The PDK used here is IHP SG13G2 with a modified .lib file: the timing, capacitance and power values were changed, while the .lef, .gds and wire RC files are unchanged. All results below are for the modified .lib, and differ from what the original PDK gives.

[src/rtl/tjmono2_rx_pkg.sv]
// Shared definitions for the TJ-Monopix2 receiver word filter.
//   Word layout : [31:28] identifier, [27] error/flag bit, [26:0] payload
//   Counter width for the pass/drop statistics
//   FSM state encoding for the pop controller
package tjmono2_rx_pkg;

  localparam int WORD_W    = 32;
  localparam int PAYLOAD_W = 27;
  localparam int ID_W      = 4;
  localparam int ID_HI     = 31;
  localparam int ID_LO     = 28;
  localparam int ERR_BIT   = 27;
  localparam int CNT_W     = 16;

  typedef enum logic [1:0] {
    ST_IDLE  = 2'd0,
    ST_RUN   = 2'd1,
    ST_DRAIN = 2'd2
  } state_t;

  // Saturating increment: holds at all-ones.
  function automatic logic [CNT_W-1:0] sat_inc(input logic [CNT_W-1:0] v);
    return (v == {CNT_W{1'b1}}) ? v : v + 1'b1;
  endfunction

endpackage

[src/rtl/tjmono2_rx_fwft_buf.sv]
// Circular first-word-fall-through buffer with a registered head word.
// Ports:
//   FIFO_CLK, RST_N : clock, asynchronous active-low reset
//   wr_en, wr_data  : write strobe and word
//   rd_en           : pop strobe (ignored while empty)
//   empty           : buffer empty
//   rd_data         : registered head word (valid while empty=0)
//   occ             : current occupancy, 0..DEPTH
module tjmono2_rx_fwft_buf
  import tjmono2_rx_pkg::*;
#(
  parameter int DEPTH = 4,
  parameter int W     = WORD_W
) (
  input  logic                       FIFO_CLK,
  input  logic                       RST_N,
  input  logic                       wr_en,
  input  logic [W-1:0]               wr_data,
  input  logic                       rd_en,
  output logic                       empty,
  output logic [W-1:0]               rd_data,
  output logic [$clog2(DEPTH):0]     occ
);

  localparam int AW = $clog2(DEPTH);
  localparam logic [AW:0] DEPTH_C = (AW+1)'(DEPTH);

  logic [W-1:0]  mem [DEPTH];
  logic [AW-1:0] wr_ptr;
  logic [AW-1:0] rd_ptr;
  logic [AW-1:0] rd_ptr_nxt;
  logic [AW:0]   occ_q;
  logic [W-1:0]  head_q;
  logic          full;
  logic          do_rd;
  logic          do_wr;

  assign empty      = (occ_q == '0);
  assign full       = (occ_q == DEPTH_C);
  assign do_rd      = rd_en & ~empty;
  // A write into a full buffer is only legal when a pop frees the slot in the same cycle.
  assign do_wr      = wr_en & (~full | do_rd);
  assign rd_ptr_nxt = rd_ptr + 1'b1;

  always_ff @(posedge FIFO_CLK) begin
    if (do_wr) mem[wr_ptr] <= wr_data;
  end

  always_ff @(posedge FIFO_CLK or negedge RST_N) begin
    if (!RST_N) begin
      wr_ptr <= '0;
      rd_ptr <= '0;
      occ_q  <= '0;
      head_q <= '0;
    end else begin
      if (do_wr) wr_ptr <= wr_ptr + 1'b1;
      if (do_rd) rd_ptr <= rd_ptr_nxt;
      case ({do_wr, do_rd})
        2'b10:   occ_q <= occ_q + 1'b1;
        2'b01:   occ_q <= occ_q - 1'b1;
        default: occ_q <= occ_q;
      endcase
      // Head register: after a pop the next entry is either already stored,
      // or (with only one entry left) is the word being written right now.
      if (do_rd) begin
        if (occ_q > (AW+1)'(1)) head_q <= mem[rd_ptr_nxt];
        else if (do_wr)         head_q <= wr_data;
      end else if (do_wr && empty) begin
        head_q <= wr_data;
      end
    end
  end

  assign rd_data = head_q;
  assign occ     = occ_q;

endmodule

[src/rtl/tjmono2_rx_word_filter.sv]
// Filter stage between the TJ-Monopix2 receiver FWFT FIFO and the readout arbiter.
// Pops words, flags identifier errors, drops idle words matching DROP_PATTERN and
// re-buffers survivors behind an identical FWFT port.
// Ports:
//   FIFO_CLK, RST_N          : clock, asynchronous active-low reset
//   ENABLE                   : 1 = pop input, 0 = stop popping and drain
//   DROP_EN, DROP_PATTERN    : idle-word drop control and payload pattern
//   CNT_CLR                  : synchronous clear of counters and ID_ERR
//   IN_EMPTY, IN_DATA        : receiver FIFO status and head word
//   IN_READ                  : pop strobe to receiver FIFO
//   OUT_READ                 : pop strobe from downstream
//   OUT_EMPTY, OUT_DATA      : output buffer status and head word
//   PASS_CNT, DROP_CNT       : saturating forwarded/dropped word counters
//   ID_ERR                   : sticky identifier/flag-bit error
//
// state    | meaning
// ---------+------------------------------------------------------------
// ST_IDLE  | not popping, pipeline empty
// ST_RUN   | popping whenever input has data and buffer credit allows
// ST_DRAIN | stopped popping, waiting for the S1 word to reach S2
module tjmono2_rx_word_filter
  import tjmono2_rx_pkg::*;
#(
  parameter logic [ID_W-1:0] DATA_IDENTIFIER = 4'd0,
  parameter int              OBUF_DEPTH      = 4
) (
  input  logic                 FIFO_CLK,
  input  logic                 RST_N,
  input  logic                 ENABLE,
  input  logic                 DROP_EN,
  input  logic [PAYLOAD_W-1:0] DROP_PATTERN,
  input  logic                 CNT_CLR,
  input  logic                 IN_EMPTY,
  input  logic [WORD_W-1:0]    IN_DATA,
  output logic                 IN_READ,
  input  logic                 OUT_READ,
  output logic                 OUT_EMPTY,
  output logic [WORD_W-1:0]    OUT_DATA,
  output logic [CNT_W-1:0]     PASS_CNT,
  output logic [CNT_W-1:0]     DROP_CNT,
  output logic                 ID_ERR
);

  localparam int OCC_W = $clog2(OBUF_DEPTH) + 1;
  localparam logic [OCC_W:0] DEPTH_C = (OCC_W+1)'(OBUF_DEPTH);

  state_t             state_q;
  state_t             state_nxt;
  logic               pop_allow;
  logic               s1_valid;
  logic [WORD_W-1:0]  s1_word;
  logic [OCC_W-1:0]   occ;
  logic [OCC_W:0]     committed;
  logic               credit_ok;
  logic               id_bad;
  logic               is_idle;
  logic               do_fwd;
  logic               do_drop;
  logic [CNT_W-1:0]   pass_q;
  logic [CNT_W-1:0]   drop_q;
  logic               id_err_q;

  // FSM state register
  always_ff @(posedge FIFO_CLK or negedge RST_N) begin
    if (!RST_N) state_q <= ST_IDLE;
    else        state_q <= state_nxt;
  end

  // FSM next state
  always_comb begin
    state_nxt = state_q;
    case (state_q)
      ST_IDLE:  if (ENABLE) state_nxt = ST_RUN;
      ST_RUN:   if (!ENABLE) state_nxt = ST_DRAIN;
      ST_DRAIN: begin
        if (ENABLE)                     state_nxt = ST_RUN;
        else if (!s1_valid && !IN_READ) state_nxt = ST_IDLE;
      end
      default:  state_nxt = ST_IDLE;
    endcase
  end

  // FSM outputs
  always_comb begin
    pop_allow = 1'b0;
    case (state_q)
      ST_RUN:  pop_allow = 1'b1;
      default: pop_allow = 1'b0;
    endcase
  end

  // Reserve a buffer slot for the S1 word and for the word popped now. The S1
  // word may still be dropped, so this is conservative and never overflows.
  assign committed = {1'b0, occ} + {{OCC_W{1'b0}}, s1_valid};
  assign credit_ok = (committed < DEPTH_C);
  assign IN_READ   = pop_allow & ~IN_EMPTY & credit_ok;

  always_ff @(posedge FIFO_CLK or negedge RST_N) begin
    if (!RST_N) begin
      s1_valid <= 1'b0;
      s1_word  <= '0;
    end else begin
      s1_valid <= IN_READ;
      if (IN_READ) s1_word <= IN_DATA;
    end
  end

  // Identifier errors take priority: a bad word is forwarded even if its payload matches.
  assign id_bad  = (s1_word[ID_HI:ID_LO] != DATA_IDENTIFIER) | s1_word[ERR_BIT];
  assign is_idle = DROP_EN & (s1_word[PAYLOAD_W-1:0] == DROP_PATTERN);
  assign do_fwd  = s1_valid & (id_bad | ~is_idle);
  assign do_drop = s1_valid & ~id_bad & is_idle;

  always_ff @(posedge FIFO_CLK or negedge RST_N) begin
    if (!RST_N) begin
      pass_q   <= '0;
      drop_q   <= '0;
      id_err_q <= 1'b0;
    end else if (CNT_CLR) begin
      pass_q   <= '0;
      drop_q   <= '0;
      id_err_q <= 1'b0;
    end else begin
      if (do_fwd)            pass_q   <= sat_inc(pass_q);
      if (do_drop)           drop_q   <= sat_inc(drop_q);
      if (s1_valid && id_bad) id_err_q <= 1'b1;
    end
  end

  tjmono2_rx_fwft_buf #(
    .DEPTH (OBUF_DEPTH),
    .W     (WORD_W)
  ) u_obuf (
    .FIFO_CLK (FIFO_CLK),
    .RST_N    (RST_N),
    .wr_en    (do_fwd),
    .wr_data  (s1_word),
    .rd_en    (OUT_READ),
    .empty    (OUT_EMPTY),
    .rd_data  (OUT_DATA),
    .occ      (occ)
  );

  assign PASS_CNT = pass_q;
  assign DROP_CNT = drop_q;
  assign ID_ERR   = id_err_q;

endmodule
[config.mk]
export PLATFORM = ihp-sg13g2
export DESIGN_NAME = tjmono2_rx_word_filter
export DESIGN_NICKNAME = d
export VERILOG_FILES = /design/src/rtl/tjmono2_rx_pkg.sv /design/src/rtl/tjmono2_rx_fwft_buf.sv /design/src/rtl/tjmono2_rx_word_filter.sv
export SDC_FILE = /design/constraint.sdc
export NUM_CORES = 1
export LEC_CHECK = 0
export BUFFER_PORTS_ARGS = -buffer_cell sg13g2_buf_2
export CELL_PAD_IN_SITES_DETAIL_PLACEMENT = 1
export CELL_PAD_IN_SITES_GLOBAL_PLACEMENT = 2
export CORE_MARGIN = 22
export CORE_UTILIZATION = 47
export CTS_CLUSTER_DIAMETER = 50
export DETAILED_ROUTE_END_ITERATION = 8
export GPL_TIMING_DRIVEN = 0
export LIB_FILES = /design/modified/sg13g2_stdcell_typ_1p20V_25C.lib
export PLACE_DENSITY = 0.95
export RECOVER_POWER = 100
export SYNTH_ARGS = -nofsm -noshare
export SYNTH_HDL_FRONTEND = slang
export SYNTH_SLANG_ARGS = --single-unit
[constraint.sdc]
create_clock -name FIFO_CLK -period 5.9 [get_ports FIFO_CLK]
set_input_delay 1.18 -clock FIFO_CLK [delete_from_list [all_inputs] [get_ports FIFO_CLK]]
set_output_delay 1.18 -clock FIFO_CLK [all_outputs]
set_load 0.02 [all_outputs]
[ihp-sg13g2_excerpts/config.mk]
# From ihp-sg13g2/config.mk (excerpt)
# A value set with ?= is a default, which the design's own settings replace.
export DONT_USE_CELLS += \
sg13g2_lgcp_1 \
sg13g2_sighold \
sg13g2_slgcp_1 \
sg13g2_dfrbp_2
export IO_PLACER_V ?= Metal2
export IO_PLACER_H ?= Metal3
export MIN_ROUTING_LAYER    ?= Metal2
export MAX_ROUTING_LAYER    ?= Metal5
[ihp-sg13g2_excerpts/tech.lef]
# From ihp-sg13g2/lef/sg13g2_tech.lef (excerpt)
LAYER Metal1
  TYPE ROUTING ;
  DIRECTION HORIZONTAL ;
  PITCH 0.42 ;
  WIDTH 0.16 ;
END Metal1
LAYER Metal2
  TYPE ROUTING ;
  DIRECTION VERTICAL ;
  PITCH 0.48 ;
  WIDTH 0.20 ;
END Metal2
LAYER Metal3
  TYPE ROUTING ;
  DIRECTION HORIZONTAL ;
  PITCH 0.42 ;
  WIDTH 0.20 ;
END Metal3
LAYER Metal4
  TYPE ROUTING ;
  DIRECTION VERTICAL ;
  PITCH 0.48 ;
  WIDTH 0.20 ;
END Metal4
LAYER Metal5
  TYPE ROUTING ;
  DIRECTION HORIZONTAL ;
  PITCH 0.42 ;
  WIDTH 0.20 ;
END Metal5
# From ihp-sg13g2/lef/sg13g2_stdcell.lef (excerpt)
SITE CoreSite
  CLASS CORE ;
  SIZE 0.48 BY 3.78 ;
END CoreSite
[ihp-sg13g2_excerpts/setRC.tcl]
# From ihp-sg13g2/setRC.tcl (excerpt)
# Resistance in kohm and capacitance in pF, per um of wire. Final timing uses extracted values instead.
set_layer_rc -layer Metal2 -resistance 2.53519E-03 -capacitance 1.69121E-04
set_layer_rc -layer Metal3 -resistance 1.54329E-03 -capacitance 1.82832E-04
set_layer_rc -layer Metal4 -resistance 6.31424E-04 -capacitance 1.66454E-04
set_layer_rc -layer Metal5 -resistance 6.84051E-04 -capacitance 8.57431E-05
set_wire_rc -signal -resistance 2.07259E-03 -capacitance 1.73072E-04
set_wire_rc -clock -resistance 2.48603E-03 -capacitance 1.44812E-04
[ihp-sg13g2_excerpts/modified/cells.lib]
/* modified .lib: these are not the original PDK's values */
/* Excerpt of the modified library that the flow read. Cells: for some kinds of gate, the type with
   the most total area after synthesis (run 1). It also covers part of the worst setup path after
   synthesis (run 1). Delay tables are given for some arcs of that path, cut to the rows and columns
   near its slews and loads. Where several tables fit an arc's edges, the slowest sets its delay;
   tables that set no delay on this path are left out. The other tables are samples, cut to their
   first index points. Other cells, attributes and tables are omitted. */
/* /design/modified/sg13g2_stdcell_typ_1p20V_25C.lib (modified) */
library (sg13g2_stdcell_typ_1p20V_25C) {
  delay_model : table_lookup;
  capacitive_load_unit (1,pf);
  leakage_power_unit : "1pW";
  time_unit : "1ns";
  voltage_unit : "1V";
  input_threshold_pct_fall : 50;
  input_threshold_pct_rise : 50;
  nom_voltage : 1.2;
  output_threshold_pct_fall : 50;
  output_threshold_pct_rise : 50;
  slew_lower_threshold_pct_fall : 20;
  slew_lower_threshold_pct_rise : 20;
  slew_upper_threshold_pct_fall : 80;
  slew_upper_threshold_pct_rise : 80;
  power_lut_template (POWER_7x7ds1) {
    variable_1 : input_transition_time;
    variable_2 : total_output_net_capacitance;
  }
  lu_table_template (TIMING_DELAY_7x7ds1) {
    variable_1 : input_net_transition;
    variable_2 : total_output_net_capacitance;
  }
  power_lut_template (passive_POWER_7x1ds1) {
    variable_1 : input_transition_time;
  }
  cell (sg13g2_a21oi_1) {
    area : 9.072;
    cell_leakage_power : 146.531;
    pin (Y) {
      direction : "output";
      function : "!((A1*A2)+B1)";
      max_capacitance : 0.3;
    }
    pin (A1) {
      direction : "input";
      capacitance : 0.00262211;
    }
    pin (A2) {
      direction : "input";
      capacitance : 0.00265306;
    }
    pin (B1) {
      direction : "input";
      capacitance : 0.00250411;
    }
  }
  cell (sg13g2_a221oi_1) {
    area : 14.5152;
    pin (Y) {
      direction : "output";
      function : "!((A1*A2)+(B1*B2)+C1)";
      max_capacitance : 0.3;
      timing () {
        related_pin : "C1";
        timing_sense : negative_unate;
        timing_type : combinational;
        when : "(!A1 * !A2 * B1 * !B2)";
        cell_rise (TIMING_DELAY_7x7ds1) {
          index_1 ("0.0186, 0.0966");
          index_2 ("0.001, 0.0234, 0.039");
          values ( \
            "0.0748275, 0.280299, 0.420287", \
            "0.109757, 0.320021, 0.460623" \
          );
        }
      }
    }
    pin (A1) {
      direction : "input";
      capacitance : 0.0025809;
    }
    pin (A2) {
      direction : "input";
      capacitance : 0.00261215;
    }
    pin (B1) {
      direction : "input";
      capacitance : 0.00254434;
    }
    pin (B2) {
      direction : "input";
      capacitance : 0.00262791;
    }
    pin (C1) {
      direction : "input";
      capacitance : 0.00248463;
    }
  }
  cell (sg13g2_and2_1) {
    area : 9.072;
    cell_leakage_power : 341.273;
    pin (X) {
      direction : "output";
      function : "(A*B)";
      max_capacitance : 0.3;
    }
    pin (A) {
      direction : "input";
      capacitance : 0.00261884;
    }
    pin (B) {
      direction : "input";
      capacitance : 0.0026122;
    }
  }
  cell (sg13g2_and4_1) {
    area : 14.5152;
    pin (X) {
      direction : "output";
      function : "(A*B*C*D)";
      max_capacitance : 0.3;
      timing () {
        related_pin : "C";
        timing_sense : positive_unate;
        timing_type : combinational;
        cell_rise (TIMING_DELAY_7x7ds1) {
          index_1 ("0.0966, 0.174");
          index_2 ("0.001, 0.0234");
          values ( \
            "0.296813, 0.447955", \
            "0.335865, 0.489086" \
          );
        }
      }
    }
    pin (A) {
      direction : "input";
      capacitance : 0.00244086;
    }
    pin (B) {
      direction : "input";
      capacitance : 0.00257066;
    }
    pin (C) {
      direction : "input";
      capacitance : 0.00256593;
    }
    pin (D) {
      direction : "input";
      capacitance : 0.00257412;
    }
  }
  cell (sg13g2_buf_8) {
    area : 23.5872;
    cell_leakage_power : 1129.08;
    pin (X) {
      direction : "output";
      function : "A";
      max_capacitance : 2.4;
      timing () {
        related_pin : "A";
        timing_sense : positive_unate;
        timing_type : combinational;
        cell_rise (TIMING_DELAY_7x7ds1) {
          index_1 ("0.0186, 0.0966, 0.174");
          index_2 ("0.001, 0.1872");
          values ( \
            "0.0625748, 0.144156", \
            "0.10492, 0.187818", \
            "0.132469, 0.217567" \
          );
        }
      }
      internal_power () {
        related_pin : "A";
        rise_power (POWER_7x7ds1) {
          index_1 ("0.0186, 0.0966, 0.174");
          index_2 ("0.001, 0.1872, 0.312");
          values ( \
            "0.04318, 0.0481185, 0.0483683", \
            "0.0423294, 0.0457466, 0.0469282", \
            "0.042861, 0.0450314, 0.0453012" \
          );
        }
      }
    }
    pin (A) {
      direction : "input";
      capacitance : 0.00779486;
    }
  }
  cell (sg13g2_dfrbpq_1) {
    area : 48.9888;
    cell_leakage_power : 786.195;
    pin (Q) {
      direction : "output";
      function : "IQ";
      max_capacitance : 0.3;
      timing () {
        related_pin : "CLK";
        timing_sense : non_unate;
        timing_type : rising_edge;
        cell_rise (TIMING_DELAY_7x7ds1) {
          index_1 ("0.0186, 0.0966");
          index_2 ("0.001, 0.0234");
          values ( \
            "0.229779, 0.325687", \
            "0.285008, 0.381762" \
          );
        }
      }
    }
    pin (CLK) {
      direction : "input";
      capacitance : 0.00301895;
      internal_power () {
        rise_power (passive_POWER_7x1ds1) {
          index_1 ("0.0186, 0.0966");
          values ( \
            "0.0159074, 0.0153511" \
          );
        }
      }
    }
    pin (D) {
      direction : "input";
      capacitance : 0.00154739;
    }
    pin (RESET_B) {
      direction : "input";
      capacitance : 0.00554446;
    }
    ff (IQ,IQN) {
      clear : "RESET_B'";
      clocked_on : "CLK";
      next_state : "D";
    }
  }
  cell (sg13g2_inv_1) {
    area : 5.4432;
    cell_leakage_power : 138.607;
    pin (Y) {
      direction : "output";
      function : "!(A)";
      max_capacitance : 0.3;
      timing () {
        related_pin : "A";
        timing_sense : negative_unate;
        timing_type : combinational;
        cell_rise (TIMING_DELAY_7x7ds1) {
          index_1 ("0.0186, 0.0966, 0.174");
          index_2 ("0.001, 0.0234");
          values ( \
            "0.0409238, 0.168945", \
            "0.0792685, 0.253484", \
            "0.098424, 0.32045" \
          );
        }
      }
    }
    pin (A) {
      direction : "input";
      capacitance : 0.00283878;
    }
  }
  cell (sg13g2_mux2_1) {
    area : 18.144;
    cell_leakage_power : 330.094;
    pin (X) {
      direction : "output";
      function : "(!S*A0)+(S*A1)";
      max_capacitance : 0.3;
      timing () {
        related_pin : "S";
        timing_sense : negative_unate;
        timing_type : combinational;
        when : "(A0 * !A1)";
        cell_fall (TIMING_DELAY_7x7ds1) {
          index_1 ("0.0186, 0.0966");
          index_2 ("0.001, 0.0234");
          values ( \
            "0.192664, 0.284511", \
            "0.239069, 0.330816" \
          );
        }
      }
      internal_power () {
        related_pin : "S";
        rise_power (POWER_7x7ds1) {
          index_1 ("0.0186, 0.0966");
          index_2 ("0.001, 0.0234, 0.039");
          values ( \
            "0.0139782, 0.0145643, 0.0146067", \
            "0.0138376, 0.014394, 0.0144839" \
          );
        }
      }
    }
    pin (A0) {
      direction : "input";
      capacitance : 0.00350349;
    }
    pin (A1) {
      direction : "input";
      capacitance : 0.00363461;
    }
    pin (S) {
      direction : "input";
      capacitance : 0.00636339;
    }
  }
  cell (sg13g2_nand4_1) {
    area : 10.8864;
    cell_leakage_power : 129.116;
    pin (Y) {
      direction : "output";
      function : "!(A*B*C*D)";
      max_capacitance : 0.3;
      timing () {
        related_pin : "B";
        timing_sense : negative_unate;
        timing_type : combinational;
        cell_fall (TIMING_DELAY_7x7ds1) {
          index_1 ("0.0186, 0.0966");
          index_2 ("0.001, 0.0234, 0.039");
          values ( \
            "0.100425, 0.351369, 0.52386", \
            "0.136917, 0.396527, 0.569864" \
          );
        }
      }
      timing () {
        related_pin : "C";
        timing_sense : negative_unate;
        timing_type : combinational;
        cell_rise (TIMING_DELAY_7x7ds1) {
          index_1 ("0.0186, 0.0966, 0.174");
          index_2 ("0.001, 0.0234");
          values ( \
            "0.0471174, 0.138002", \
            "0.0912129, 0.199645", \
            "0.116762, 0.25009" \
          );
        }
      }
    }
    pin (A) {
      direction : "input";
      capacitance : 0.00292845;
    }
    pin (B) {
      direction : "input";
      capacitance : 0.00307055;
    }
    pin (C) {
      direction : "input";
      capacitance : 0.00308965;
    }
    pin (D) {
      direction : "input";
      capacitance : 0.00305933;
    }
  }
  cell (sg13g2_nor2_1) {
    area : 7.2576;
    cell_leakage_power : 121.898;
    pin (Y) {
      direction : "output";
      function : "!(A+B)";
      max_capacitance : 0.3;
      timing () {
        related_pin : "A";
        timing_sense : negative_unate;
        timing_type : combinational;
        cell_rise (TIMING_DELAY_7x7ds1) {
          index_1 ("0.0186, 0.0966");
          index_2 ("0.001, 0.0234");
          values ( \
            "0.0457232, 0.18848", \
            "0.0715156, 0.222404" \
          );
        }
      }
    }
    pin (A) {
      direction : "input";
      capacitance : 0.00392248;
    }
    pin (B) {
      direction : "input";
      capacitance : 0.00376559;
    }
  }
  cell (sg13g2_o21ai_1) {
    area : 9.072;
    cell_leakage_power : 225.419;
    pin (Y) {
      direction : "output";
      function : "!((A1+A2)*B1)";
      max_capacitance : 0.3;
      timing () {
        related_pin : "A1";
        timing_sense : negative_unate;
        timing_type : combinational;
        cell_rise (TIMING_DELAY_7x7ds1) {
          index_1 ("0.0186, 0.0966, 0.174");
          index_2 ("0.001, 0.0234, 0.039");
          values ( \
            "0.101599, 0.339913, 0.503096", \
            "0.144929, 0.389169, 0.552781", \
            "0.173104, 0.431323, 0.595534" \
          );
        }
      }
    }
    pin (A1) {
      direction : "input";
      capacitance : 0.00340527;
    }
    pin (A2) {
      direction : "input";
      capacitance : 0.00337401;
    }
    pin (B1) {
      direction : "input";
      capacitance : 0.00324173;
    }
  }
  cell (sg13g2_or3_1) {
    area : 12.7008;
    cell_leakage_power : 263.354;
    pin (X) {
      direction : "output";
      function : "(A+B+C)";
      max_capacitance : 0.3;
      timing () {
        related_pin : "A";
        timing_sense : positive_unate;
        timing_type : combinational;
        cell_rise (TIMING_DELAY_7x7ds1) {
          index_1 ("0.0186, 0.0966");
          index_2 ("0.001, 0.0234");
          values ( \
            "0.125239, 0.256462", \
            "0.204557, 0.336545" \
          );
        }
      }
    }
    pin (A) {
      direction : "input";
      capacitance : 0.00236075;
    }
    pin (B) {
      direction : "input";
      capacitance : 0.00230014;
    }
    pin (C) {
      direction : "input";
      capacitance : 0.0021868;
    }
  }
  cell (sg13g2_tiehi) {
    area : 7.2576;
    cell_leakage_power : 110.906;
    pin (L_HI) {
      direction : "output";
      function : "1";
    }
  }
  cell (sg13g2_xnor2_1) {
    area : 14.5152;
    cell_leakage_power : 243.459;
    pin (Y) {
      direction : "output";
      function : "!(A^B)";
      max_capacitance : 0.3;
    }
    pin (A) {
      direction : "input";
      capacitance : 0.00725211;
    }
    pin (B) {
      direction : "input";
      capacitance : 0.00656392;
    }
  }
  cell (sg13g2_xor2_1) {
    area : 14.5152;
    pin (X) {
      direction : "output";
      function : "(A^B)";
      max_capacitance : 0.3;
      timing () {
        related_pin : "B";
        timing_sense : positive_unate;
        timing_type : combinational;
        when : "!A";
        cell_fall (TIMING_DELAY_7x7ds1) {
          index_1 ("0.0186, 0.0966, 0.174");
          index_2 ("0.001, 0.0234");
          values ( \
            "0.128734, 0.225583", \
            "0.178363, 0.277509", \
            "0.212158, 0.313799" \
          );
        }
      }
    }
    pin (A) {
      direction : "input";
      capacitance : 0.0074114;
    }
    pin (B) {
      direction : "input";
      capacitance : 0.00662494;
    }
  }
}
Results with the modified .lib:
; Word-level counts from Yosys, hierarchy flattened
; Memory sizes are Yosys's and may differ from the RTL's.
; Cells that the tools add are included.
[classes]
addsub = 7
order_cmp = 2
n_eq_ne = 14
muxes = 21
n_bitwise = 16
n_reduce_logical = 17
[op_table]
columns = operator, n
row1 = $mux 32, 4
row2 = $mux 16, 6
row3 = $add 16x1->16 const B, 2
row4 = $eq 16x16->1 const B, 2
row5 = $eq 27x27->1, 1
row6 = $reduce_bool 2->1, 5
row7 = $and 1x1->1, 8
row8 = $mux 2, 4
row9 = $ne 2x2->1 const B, 4
row10 = $ne 3x3->1 const B, 2
row11 = $pmux 2 s3, 1
row12 = $pmux 3 s2, 1
row13 = $reduce_and 2->1, 3
row14 = $mux 1, 5
row15 = $not 1->1, 5
row16 = $add 2x1->2 const B, 2
row17 = $add 3x1->4, 1
row18 = $eq 2x1->1 const B, 2
row19 = $eq 2x2->1 const B, 2
row20 = $lt 4x3->1 const B, 1
row21 = $reduce_bool 4->1, 1
row22 = $add 3x1->3 const B, 1
row23 = $eq 3x3->1 const B, 1
row24 = $gt 3x1->1 const B, 1
row25 = 7 further kinds, 12
[word_totals]
regBits = 107
ram_bits = 128
in_bits = 66
output_inout_bits = 67
wordCells = 88
memories = 1
[memory_table]
columns = name, words, width, rd, rd_ports_with_merged_regs, write_ports, line
row1 = u_obuf.mem, 4, 32, 1, 0, 1, tjmono2_rx_fwft_buf.sv:28  ; logic [W-1:0] mem [DEPTH];

; Depth between registers and ports, before layout
; Gate-level depths: netlist (run 1).
[logic_depth]
word_depth = 9
mapped_depth = 13

; Modules after synthesis
; From an unflattened synthesis (run 1), not the netlist that was laid out.
[hier_totals]
cells_unflattened = 883
hier_area_um2 = 20425.3
[modules_own_cells]
columns = mod, n_inst, cells_per_inst, area_each_um2, seq_area_each_um2
row1 = tjmono2_rx_fwft_buf, 1, 546, 14091.2, 8181.1
row2 = tjmono2_rx_word_filter, 1, 337, 6334.1, 3331.2

; Worst setup path before layout (run 1)
; No wires, ideal clock.
[synth_path]
path_kind = input to register
startpoint = in DROP_PATTERN[16]
endpoint = mem u_obuf.mem[0][3] (netlist name)
setup_ns = 0.186
arrival_ns = 2.871
setup_slack_ns = 2.843
path_stages = 12
cell_sequence = xor2_1 > a221oi_1 > and4_1 > nand4_1 > buf_4 > and2_1 > buf_4 > buf_16 > nand4_1 > buf_8 > buf_16 > mux2_1
[synth_via]
elab_chain_len = 8
[synth_lines]
columns = element, line
row1 = "start, declared", tjmono2_rx_word_filter.sv:31  ; input logic [PAYLOAD_W-1:0] DROP_PATTERN,
row2 = $eq 27x27->1, tjmono2_rx_word_filter.sv:110  ; assign is_idle = DROP_EN & (s1_word[PAYLOAD_W-1:0] == DROP_PATTERN);
row3 = $and 1x1->1, tjmono2_rx_word_filter.sv:110
row4 = $not 1->1, tjmono2_rx_word_filter.sv:111  ; assign do_fwd = s1_valid & (id_bad | ~is_idle);
row5 = $or 1x1->1, tjmono2_rx_word_filter.sv:111
row6 = $and 1x1->1, tjmono2_rx_word_filter.sv:111
row7 = $and 1x1->1, tjmono2_rx_fwft_buf.sv:42  ; assign do_wr = wr_en & (~full | do_rd);
row8 = $mux 1, tjmono2_rx_fwft_buf.sv:46  ; if (do_wr) mem[wr_ptr] <= wr_data;
row9 = $mux 1 (not written as such), tjmono2_rx_fwft_buf.sv:46
row10 = "end, declared", tjmono2_rx_fwft_buf.sv:28
; Every way passes these cells.

; Worst setup path in the final report (run 1)
[layout_path]
startpoint = in DROP_PATTERN[18]
endpoint = mem u_obuf.mem[0][1] (netlist name)
; The elaborated chain is that of the path after synthesis.

; Cells and area after synthesis (run 1), for the excerpt's cell types
[synth_cells_by_type]
columns = cell_type, n, area_um2
row1 = dfrbpq_1, 235, 11512.4
row2 = mux2_1, 233, 4227.6
row3 = buf_8, 32, 754.8
row4 = xnor2_1, 28, 406.4
row5 = nand4_1, 24, 261.3
row6 = nor2_1, 31, 225.0
row7 = a21oi_1, 18, 163.3
row8 = o21ai_1, 15, 136.1
row9 = xor2_1, 9, 130.6
row10 = inv_1, 22, 119.8
row11 = and2_1, 10, 90.7
row12 = or3_1, 4, 50.8
row13 = a221oi_1, 3, 43.5
row14 = and4_1, 3, 43.5
row15 = tiehi, 1, 7.3
row16 = types not in the excerpt (22), 174, 2716.1
row17 = total, 842, 20889.1

; Cell delays on the worst setup path before layout (run 1)
; No wires, ideal clock.
[synth_path_start]
path_kind = input to register
port_arrival_ns = 1.1800
[synth_arcs]
columns = cell_type, arc, edges, input_slew_ns, load_pF, arc_delay_ns
row1 = xor2_1, B -> X, fall -> fall, 0.0000, 0.0024, 0.1230
row2 = a221oi_1, C1 -> Y, fall -> rise, 0.0581, 0.0026, 0.1075
row3 = and4_1, C -> X, rise -> rise, 0.1262, 0.0032, 0.3265
row4 = nand4_1, B -> Y, rise -> fall, 0.0739, 0.0032, 0.1519
row5 = buf_4, A -> X, fall -> fall, 0.1130, 0.0334, 0.1434
row6 = and2_1, B -> X, fall -> fall, 0.0478, 0.0032, 0.1458
row7 = buf_4, A -> X, fall -> fall, 0.0411, 0.0242, 0.1001
row8 = buf_16, A -> X, fall -> fall, 0.0380, 0.0338, 0.0876
row9 = nand4_1, C -> Y, fall -> rise, 0.0257, 0.0079, 0.0797
row10 = buf_8, A -> X, rise -> rise, 0.0876, 0.0602, 0.1263
row11 = buf_16, A -> X, rise -> rise, 0.0510, 0.0642, 0.0943
row12 = mux2_1, S -> X, rise -> fall, 0.0349, 0.0016, 0.2047
[synth_capture]
arrival_ns = 2.8707
t_required_ns = 5.7140
setup_slack_ns = 2.8432

Results with the modified .lib:
==> reports/metrics.csv, run 1 <==
metric,value,unit
status,"finished, final reports clean",
final setup TNS,0,ps
max-slew violation count,0,
worst skew pair latency,340,ps
pre-CTS setup slack,717,ps
Die Span Y,255,um
cell taking the most area after synthesis,dfrbpq_1,
share of cells above drive strength 1,13.9,%
HP Class,reg2reg,
MaxCap Viol Count,0,
CTS Buffer Depth,3,
RSZ-0062 raised after global routing,no,
placed inst area,23400,um^2
initial core utilization,47.7,%
GRT Util Overall,8.71,%
first-pass GRT wire length,64400,um
clock net sink count,235,
CP max stage delay,480,ps
Final Setup Violations,0,
Final Hold Vio Count,0,
Pleak,2.25,uW
"most used cell, CP",buf_1,
final global-route overflow total,0,
post-cts resize count,0,
total CTS buffers,46,
top-area cell type share of the netlist area,55.1,%
H-tree depth,3,
Final Hold Slack,457,ps
crit path kind,in2reg,
PD cells,334,nW/um^2
post-synthesis cell area,20900,um^2
Final Cell Area,25300,um^2
synth unique cells,37,
peak supply drop,2.60,mV
DP HPWL,32300,um
root buffer cell,buf_8,
Routed Antenna Nets,0,
die area,64900,um^2
Rows,55,
via count,7291,
# nets final,1270,
total wire length,43100,um
Least-Margin Pin Slew,630,ps
crit-path cells,buf_1 -> xnor2_1 -> nand4_1 -> nor4_1 -> nand4_1 -> buf_1 -> buf_1 -> and2_1 -> buf_1 -> buf_16 -> buf_1 -> nand4_1 -> buf_1 -> buf_1 -> buf_1 -> mux2_1,
Core ar.,43800,um^2
syn_area_per_cell,24.8,um^2
most frequent cell after synthesis,dfrbpq_1,
number of synthesized register bits,235,
vias per cell,5.94,
synth warn,1,
antenna violations before repair,0,
area grow syn2layout,21.0,%
setup repair bufs after CTS,0,
CP Capture Type,register,
drt wl/cell,35.1,um
hold buffers post-CTS,0,
TritonCTS clock tree,built,
# IOs,133,
top post-synthesis cells by count,"235 x dfrbpq_1, 233 x mux2_1, 32 x buf_1, 32 x buf_8, 32 x mux4_1",
Gate Count Post-Synth,842,
Synth area leaders,"dfrbpq_1 55%, mux2_1 20%, mux4_1 5.8%, buf_8 3.6%, xnor2_1 1.9%",
chip width,255,um
vias in the first global route,8327,
# Taps,0,
DRT iter0 DRCs,320,
"Data arrival, critical path",5220,ps
f_max,0.197,GHz
port bufs,130,
total design power,8440,uW
Setup Skew,11.4,ps
crit path time final,5070,ps
critical path data required time,6060,ps
Slew Limit Headroom,74.9,%
fin crit share,85.9,%
Worst Path Max Fanout,8,
max-fanout violation count,0,
# DRC,0,
crit start category,input port,
n_diodes,0,
slack of the critical path,831,ps
sequential fraction of the synthesis area,55.1,%
ys flop type,dfrbpq_1,
drt pass-1 iters,4,
largest net degree at the start of global routing,9,
CP max-delay cell,nand4_1,
Clock Pin Slew Worst Setup and Hold Paths,30,ps
GPL Wtd Cong,0.549,
## per-stage QoR
step / util, % / cells
after floorplan: - / 969
after global placement: 52.5 / 1099
after detailed placement: 53.4 / 1156
after CTS: 58.8 / 1227
after global routing: 57.7 / 1227
final: 57.7 / 1227
## critical path: cells and delay by family
family,cells,cell delay [ps]
XOR/XNOR,1,280
buffers and inverters,9,1780
multiplexers,1,340
AND/OR/NAND/NOR,5,1630
## flip-flops by register name (all words and copies together), names as in the netlist
name            flops
u_obuf.wr_ptr       2
u_obuf.occ          3
u_obuf.rd_data     32
s1_word            32
DROP_CNT           16
u_obuf.rd_ptr       2
s1_valid            1
u_obuf.mem        128
state_q             2
PASS_CNT           16
ID_ERR              1
## layout by cell type (no fill, tap or decap), drive strengths merged
cell,n
a21o,2
a21oi,18
a221oi,3
a22oi,1
and2,10
and3,4
and4,3
buf,337
dfrbpq,235
inv,36
mux2,233
mux4,32
nand2,18
nand2b,8
nand3,16
nand3b,3
nand4,24
nor2,33
nor2b,14
nor3,5
nor4,6
o21ai,15
or2,1
or3,4
or4,1
tiehi,128
xnor2,28
xor2,9
## cell type report
type | count | area (um^2)
sequential | 235 | 11500
inverter | 23 | 127
clock inverter | 13 | 116
multi-input combinational | 491 | 7760
fill | 2577 | 18500
timing repair buffer | 187 | 1460
tie | 128 | 929
buffer | 92 | 1140
clock buffer | 58 | 2220
## path summary, 6_finish.rpt
check | to | depth (start not counted) | start | slack, ps
worst max-delay path | u_obuf.mem[0][1] | 16 | DROP_PATTERN[18] | 830
worst min-delay path | state_q[0] | 1 | state_q[1] | 460
worst max register to register | u_obuf.mem[0][1] | 16 | s1_word[18] | 1340
worst min register to register | state_q[0] | 1 | state_q[1] | 460
max in group asynchronous | DROP_CNT[4] | 5 | RST_N | 3560
min in group asynchronous | u_obuf.rd_data[5] | 2 | RST_N | 1450
## metal layers
layer	vias to the layer above	wire length, um	GRT usage (%)
Metal1	3827	-	-
Metal2	3429	23600	21.8
Metal3	35	19000	13.7
Metal4	0	402	0.182
Metal5	-	0	0
## kinds of logic after synthesis
kind of cell / share of synthesized area, %
AO/OA/AOI/OAI: 1.82
XOR/XNOR: 2.57
buffers and inverters: 7.63
flip-flops: 55.1
multiplexers: 26.1
other: 0.0347
AND/OR/NAND/NOR: 6.77
## power breakdown
part / total [uW] / switching (uW) / internal, uW
Clock: 1960 / 551 / 1400
Combinational: 1940 / 671 / 1270
Sequential: 4540 / 234 / 4300
Total: 8440 / 1460 / 6980
Note: power is estimated with default switching activity, not from simulation.
==> run 2: changes to the inputs <==
--- a/config.mk
+++ b/config.mk
@@ -5,16 +5,16 @@
 export SDC_FILE = /design/constraint.sdc
 export NUM_CORES = 1
 export LEC_CHECK = 0
-export BUFFER_PORTS_ARGS = -buffer_cell sg13g2_buf_2
+export BUFFER_PORTS_ARGS = -buffer_cell sg13g2_buf_4
 export CELL_PAD_IN_SITES_DETAIL_PLACEMENT = 1
 export CELL_PAD_IN_SITES_GLOBAL_PLACEMENT = 2
 export CORE_MARGIN = 22
-export CORE_UTILIZATION = 47
+export CORE_UTILIZATION = 39
 export CTS_CLUSTER_DIAMETER = 50
 export DETAILED_ROUTE_END_ITERATION = 8
 export GPL_TIMING_DRIVEN = 0
 export LIB_FILES = /design/modified/sg13g2_stdcell_typ_1p20V_25C.lib
-export PLACE_DENSITY = 0.95
+export PLACE_DENSITY = 0.87
 export RECOVER_POWER = 100
 export SYNTH_ARGS = -nofsm -noshare
 export SYNTH_HDL_FRONTEND = slang
==> constraint.sdc (replaced) <==
create_clock -name FIFO_CLK -period 4.1 [get_ports FIFO_CLK]
set_input_delay 0.82 -clock FIFO_CLK [delete_from_list [all_inputs] [get_ports FIFO_CLK]]
set_output_delay 0.82 -clock FIFO_CLK [all_outputs]
set_load 0.02 [all_outputs]
Results with the modified .lib:
==> reports/metrics.csv, run 2 (synthesis gave the netlist of run 1 again) <==
metric,value,unit,change
"non-filler cells, final",1236,,+0.73%
# IOs,133,,unchanged
area grow syn2layout,25.3,%,
fin crit share,92.9,%,
initial core utilization,39.2,%,-8.4 points
total CTS buffers,51,,+11%
DRT iter0 DRCs,192,,-40%
Worst Path Max Fanout,8,,unchanged
Core ar.,53200,um^2,+22%
crit start category,input port,,
"most used cell, CP",buf_4,,
antenna violations before repair,0,,unchanged
placed inst area,24100,um^2,+3.0%
critical path data required time,4260,ps,-1800 ps
max-slew violation count,0,,unchanged
root buffer cell,buf_8,,
CTS Buffer Depth,3,,unchanged
crit path kind,in2reg,,
first-pass GRT wire length,63700,um,-1.0%
max-fanout violation count,0,,unchanged
GPL Wtd Cong,0.528,,-3.8%
# nets final,1273,,+0.24%
vias in the first global route,8340,,+0.16%
via count,7274,,-0.23%
MaxCap Viol Count,0,,unchanged
Setup Skew,18.3,ps,+6.88 ps
reg2reg path depth,14,,-2
Routed Antenna Nets,0,,unchanged
max reg flops,128,,unchanged
top sig layer,Metal4,,
drt wl/cell,34.6,um,-1.4%
"Data arrival, critical path",3980,ps,-1240 ps
Final Cell Area,26200,um^2,+3.6%
DRT Metal2 WL,23000,um,-2.5%
n_diodes,0,,unchanged
Final Hold Vio Count,0,,unchanged
GRT Util Overall,7.33,%,-1.4 points
RSZ-0062 raised after global routing,no,,
clock net sink count,235,,unchanged
f_max,0.262,GHz,
"most common cell after layout, fill and taps aside",dfrbpq_1,,
CP Capture Type,register,,
share of cells above drive strength 1,16.3,%,+2.4 points
Top reg by flops,u_obuf.mem,,
PD cells,478,nW/um^2,+43%
crit path time final,3810,ps,
die area,75900,um^2,+17%
port bufs,130,,unchanged
# Taps,0,,unchanged
largest net degree at the start of global routing,9,,unchanged
chip width,275,um,+8.1%
status,"finished, final reports clean",,
TritonCTS clock tree,built,,
Metal4 wire length,144,um,-64%
Rows,61,,+11%
drt pass-1 iters,4,,unchanged
Routed Metal3 length,19600,um,+2.9%
Least-Margin Pin Slew,624,ps,-5.26 ps
final global-route overflow total,0,,unchanged
Die Span Y,275,um,+8.1%
crit-path cells,buf_4 -> xnor2_1 -> nand4_1 -> nor4_2 -> nand4_1 -> buf_4 -> buf_2 -> and2_1 -> buf_4 -> nand4_1 -> buf_4 -> buf_1 -> buf_1 -> mux2_1,,
# DRC,0,,unchanged
Slew Limit Headroom,75.1,%,+0.21 points
Clock Pin Slew Worst Setup and Hold Paths,30,ps,about the same
worst skew pair latency,360,ps,+20 ps
DP HPWL,32500,um,+0.84%
Pleak,3.31,uW,+47%
HP Class,reg2reg,,
Hold Crit Depth,2,,+1
hold buffers post-CTS,0,,unchanged
vias per cell,5.89,,-0.96%
H-tree depth,3,,unchanged
CP max-delay cell,nand4_1,,
Final Setup Violations,0,,unchanged
CP max stage delay,450,ps,-30 ps
placed cells,1154,,-0.17%
peak supply drop,13.3,mV,+410%
total wire length,42800,um,-0.71%
most frequent cells in the layout,"235 x dfrbpq_1, 233 x mux2_1, 162 x buf_1, 128 x tiehi, 80 x buf_4",,
-- run 2: cell count changes in the layout (fill, tap and decap cells not counted), sizes merged --
cell         change
inv              +3
dlygate4sd2      +1
buf              +5
-- run 2: path summary, 6_finish.rpt --
check                            startpoint          endpoint  slack (ps)
setup / recovery           DROP_PATTERN[11]  u_obuf.mem[2][5]         290
hold / removal                       ID_ERR            ID_ERR         440
setup reg to reg                s1_word[11]  u_obuf.mem[2][5]         420
hold reg to reg                      ID_ERR            ID_ERR         440
max in group asynchronous             RST_N       s1_word[23]        2070
min in group asynchronous             RST_N       s1_word[30]        1310
-- run 2: worst max-delay path: cells and delay by family --
kind | cells | cell delay (ps)
xor+xnor | 1 | 340
mux | 1 | 340
buf+inv | 7 | 1170
simple gates | 5 | 1310
-- run 2: area by class of cell --
cell class,instances,area (um^2)
tie,128,929
inverter,23,127
fill,3254,27100
multi-input combinational,491,7770
clock buffer,66,2550
buffer,92,1320
clock inverter,16,152
timing repair buffer,185,1820
sequential,235,11500
-- run 2: power by group --
| part | internal (uW) | switching [uW] |
|---|---|---|
| clock | 2320 | 861 |
| sequential | 6190 | 320 |
| combinational | 1870 | 950 |
-- run 2: timing repair --
item	CTS	global route
pin swaps	4	4
gates resized for setup	5	4
setup buffers	0	0
setup endpoints to repair	24	24
-- run 2: layer usage --
metal / GRT usage [%] / vias to the layer above
Metal1: - / 3826
Metal2: 17.6 / 3411
Metal3: 12.2 / 37
Metal4: 0 / 0
Metal5: 0 / -
-- run 2: through the flow --
stage / setup TNS, ps / setup slack (ps) / hold slack [ps] / total power [uW] / utilization, %
after global placement: 0 / 249 / 430 / 9440 / 44.5
after floorplan: 0 / 1400 / 397 / 8770 / -
after global routing: 0 / 45.1 / 485 / 12800 / 49.2
after CTS: 0 / 86.0 / 443 / 12700 / 50.4
after detailed placement: -42560 / -667 / 432 / 9530 / 45.3
final: 0 / 289 / 445 / 12500 / 49.2
==> run 3: changes to the inputs <==
--- a/config.mk
+++ b/config.mk
@@ -5,16 +5,17 @@
 export SDC_FILE = /design/constraint.sdc
 export NUM_CORES = 1
 export LEC_CHECK = 0
+export ABC_CLOCK_PERIOD_IN_PS = 3600
 export BUFFER_PORTS_ARGS = -buffer_cell sg13g2_buf_4
 export CELL_PAD_IN_SITES_DETAIL_PLACEMENT = 1
 export CELL_PAD_IN_SITES_GLOBAL_PLACEMENT = 2
 export CORE_MARGIN = 22
-export CORE_UTILIZATION = 39
+export CORE_UTILIZATION = 44
 export CTS_CLUSTER_DIAMETER = 50
 export DETAILED_ROUTE_END_ITERATION = 8
 export GPL_TIMING_DRIVEN = 0
 export LIB_FILES = /design/modified/sg13g2_stdcell_typ_1p20V_25C.lib
-export PLACE_DENSITY = 0.87
+export PLACE_DENSITY = 0.92
 export RECOVER_POWER = 100
 export SYNTH_ARGS = -nofsm -noshare
 export SYNTH_HDL_FRONTEND = slang
==> constraint.sdc (replaced) <==
create_clock -name FIFO_CLK -period 3.6 [get_ports FIFO_CLK]
set_input_delay 0.72 -clock FIFO_CLK [delete_from_list [all_inputs] [get_ports FIFO_CLK]]
set_output_delay 0.72 -clock FIFO_CLK [all_outputs]
set_load 0.02 [all_outputs]
Results with the modified .lib:
==> reports/metrics.csv, run 3 (synthesis gave the netlist of run 1 again) <==
metric,value,unit,change
critical path data required time,3750,ps,-510 ps
# nets final,1295,,+1.7%
final setup TNS,0,ps,unchanged
root buffer cell,buf_8,,
max-slew violation count,0,,unchanged
antenna violations before repair,0,,unchanged
CP Capture Type,register,,
DP HPWL,32400,um,-0.35%
placed inst area,24100,um^2,about the same
vias per cell,5.86,,-0.37%
die area,68600,um^2,-9.6%
reg2reg path depth,15,,+1
chip width,262,um,-4.9%
hold endpoint,ID_ERR,,
n_diodes,0,,unchanged
DRT iter0 DRCs,265,,+38%
Die Span Y,262,um,-4.9%
Pleak,2.51,uW,-24%
GRT Util Overall,8.20,%,+0.87 points
HP Class,reg2reg,,
Routed Antenna Nets,0,,unchanged
via count,7341,,+0.92%
area grow syn2layout,27.7,%,
worst skew pair latency,340,ps,-20 ps
Final Hold Vio Count,0,,unchanged
# IOs,133,,unchanged
crit-path cells,buf_16 -> xnor2_1 -> nand4_1 -> nor4_2 -> nand4_1 -> buf_4 -> buf_16 -> and2_2 -> buf_8 -> nand4_1 -> buf_4 -> buf_8 -> buf_16 -> buf_2 -> mux2_1,,
largest net degree at the start of global routing,9,,unchanged
Rows,57,,-6.6%
crit path kind,in2reg,,
clock net sink count,235,,unchanged
crit start category,input port,,
Clock Pin Slew Worst Setup and Hold Paths,30,ps,about the same
GPL Wtd Cong,0.541,,+2.4%
"Core Util, Final",56.9,%,+7.8 points
drt pass-1 iters,4,,unchanged
Core ar.,46800,um^2,-12%
CP max stage delay,570,ps,+120 ps
Worst R2R Setup Slack,170,ps,-250 ps
total CTS buffers,47,,-7.8%
clock share of power,22.8,%,-2.6 points
first-pass GRT wire length,64100,um,+0.58%
port bufs,130,,unchanged
most frequent cells in the layout,"234 x dfrbpq_1, 233 x mux2_1, 156 x buf_1, 128 x tiehi, 74 x buf_4",,
drt wl/cell,34.9,um,+1.0%
Slew Limit Headroom,75.6,%,+0.51 points
# DRC,0,,unchanged
vias in the first global route,8225,,-1.4%
TritonCTS clock tree,built,,
peak supply drop,5.11,mV,-62%
Hold Crit Depth,2,,unchanged
filler instances,2690,,-17%
CTS Buffer Depth,3,,unchanged
Hold Crit Start,ID_ERR,,
PD cells,522,nW/um^2,+9.1%
Least-Margin Pin Slew,611,ps,-12.9 ps
status,"finished, final reports clean",,
"most common cell after layout, fill and taps aside",dfrbpq_1,,
total design power,13900,uW,+11%
"Data arrival, critical path",3650,ps,-330 ps
H-tree depth,3,,unchanged
Int Pwr,11500,uW,+11%
Comb pwr share,23.8,%,+1.3 points
total wire length,43700,um,+2.3%
max reg flops,128,,unchanged
Worst Path Max Fanout,5,,-3
max-fanout violation count,0,,unchanged
CP max-delay cell,nand4_1,,
final global-route overflow total,0,,unchanged
Final Cell Area,26700,um^2,+1.9%
fin crit share,97.1,%,
Switching Share,17.2,%,+0.13 points
Top reg by flops,u_obuf.mem,,
Net Sw Power,2390,uW,+12%
Setup Skew,7.03,ps,-11.2 ps
share of cells above drive strength 1,18.2,%,+1.9 points
initial core utilization,44.6,%,+5.3 points
# Taps,0,,unchanged
R2R Path Start,s1_word[11],,
Final Setup Violations,0,,unchanged
FF-to-FF End,u_obuf.mem[3][11],,
f_max,0.286,GHz,
Seq pwr share,53.3,%,+1.3 points
RSZ-0062 raised after global routing,yes,,
MaxCap Viol Count,0,,unchanged
crit path time final,3500,ps,
run 3: cell count changes in the layout (fill, tap and decap cells not counted), moves of 2 or more:
cell	delta
buf_8	+14
buf_2	+11
nor4_1	-2
nor4_2	+2
buf_1	-6
buf_16	+4
buf_4	-6
run 3: critical path, delay by kind of cell:
family	cells	cell delay, ps
xor gates and xnor gates	1	320
buffers and inverters	8	880
and+or+nand+nor	5	1480
muxes	1	230
run 3: power by group through the flow:
stage                     sequential (uW)  combinational [uW]  clock (uW)
after detailed placement             7470                3380           0
after global routing                 7500                3500        3300
after CTS                            7440                3430        3190
after floorplan                      7450                2530           0
final                                7420                3320        3180
after global placement               7450                3280           0
run 3: layout make-up:
class | instances | area, um^2 | share of cell area (%)
sequential | 235 | 11500 | 43.2
clock buffer | 57 | 2170 | 8.15
multi-input combinational | 491 | 7800 | 29.2
inverter | 23 | 127 | 0.476
tie | 128 | 929 | 3.48
timing repair buffer | 211 | 2500 | 9.38
buffer | 92 | 1500 | 5.60
clock inverter | 15 | 138 | 0.517
run 3: how the worst max path moves through the flow:
| stage | startpoint | to | slack [ps] | cells past startpoint |
|---|---|---|---|---|
| 6_report | DROP_PATTERN[11] | u_obuf.mem[3][11] | 100 | 15 |
| 5_1_grt | DROP_PATTERN[11] | u_obuf.mem[3][11] | -70 | 15 |
| 4_1_cts | DROP_PATTERN[11] | DROP_CNT[14] | 1 | 12 |
| 3_5_place_dp | DROP_PATTERN[11] | u_obuf.mem[0][27] | -1160 | 16 |
| 3_3_place_gp | DROP_PATTERN[11] | u_obuf.mem[0][13] | -100 | 13 |
| 2_1_floorplan | DROP_PATTERN[16] | u_obuf.mem[0][3] | 1000 | 12 |
run 3: metrics by stage:
stage / std cells / setup WS (ps) / hold slack [ps]
3_5_place_dp: 1156 / -1160 / 420
6_report: 1252 / 103 / 429
4_1_cts: 1234 / 1.18 / 431
3_3_place_gp: 1099 / -96.6 / 426
5_1_grt: 1252 / -70.7 / 449
2_1_floorplan: 969 / 1000 / 397
run 3: metal layers:
metal,global-route usage (%),wire length [um],vias up
Metal3,13.3,19500,36
Metal4,0,185,0
Metal2,20.2,24100,3414
Metal1,-,-,3891
Metal5,0,0,-
run 3: repair_timing:
| action | 4_1_cts | 5_1_grt |
|---|---|---|
| pin swaps | 5 | 6 |
| resized for setup | 40 | 28 |
| setup endpoints to repair | 113 | 158 |
| hold buffers | 0 | 0 |
| setup buffers | 6 | 19 |
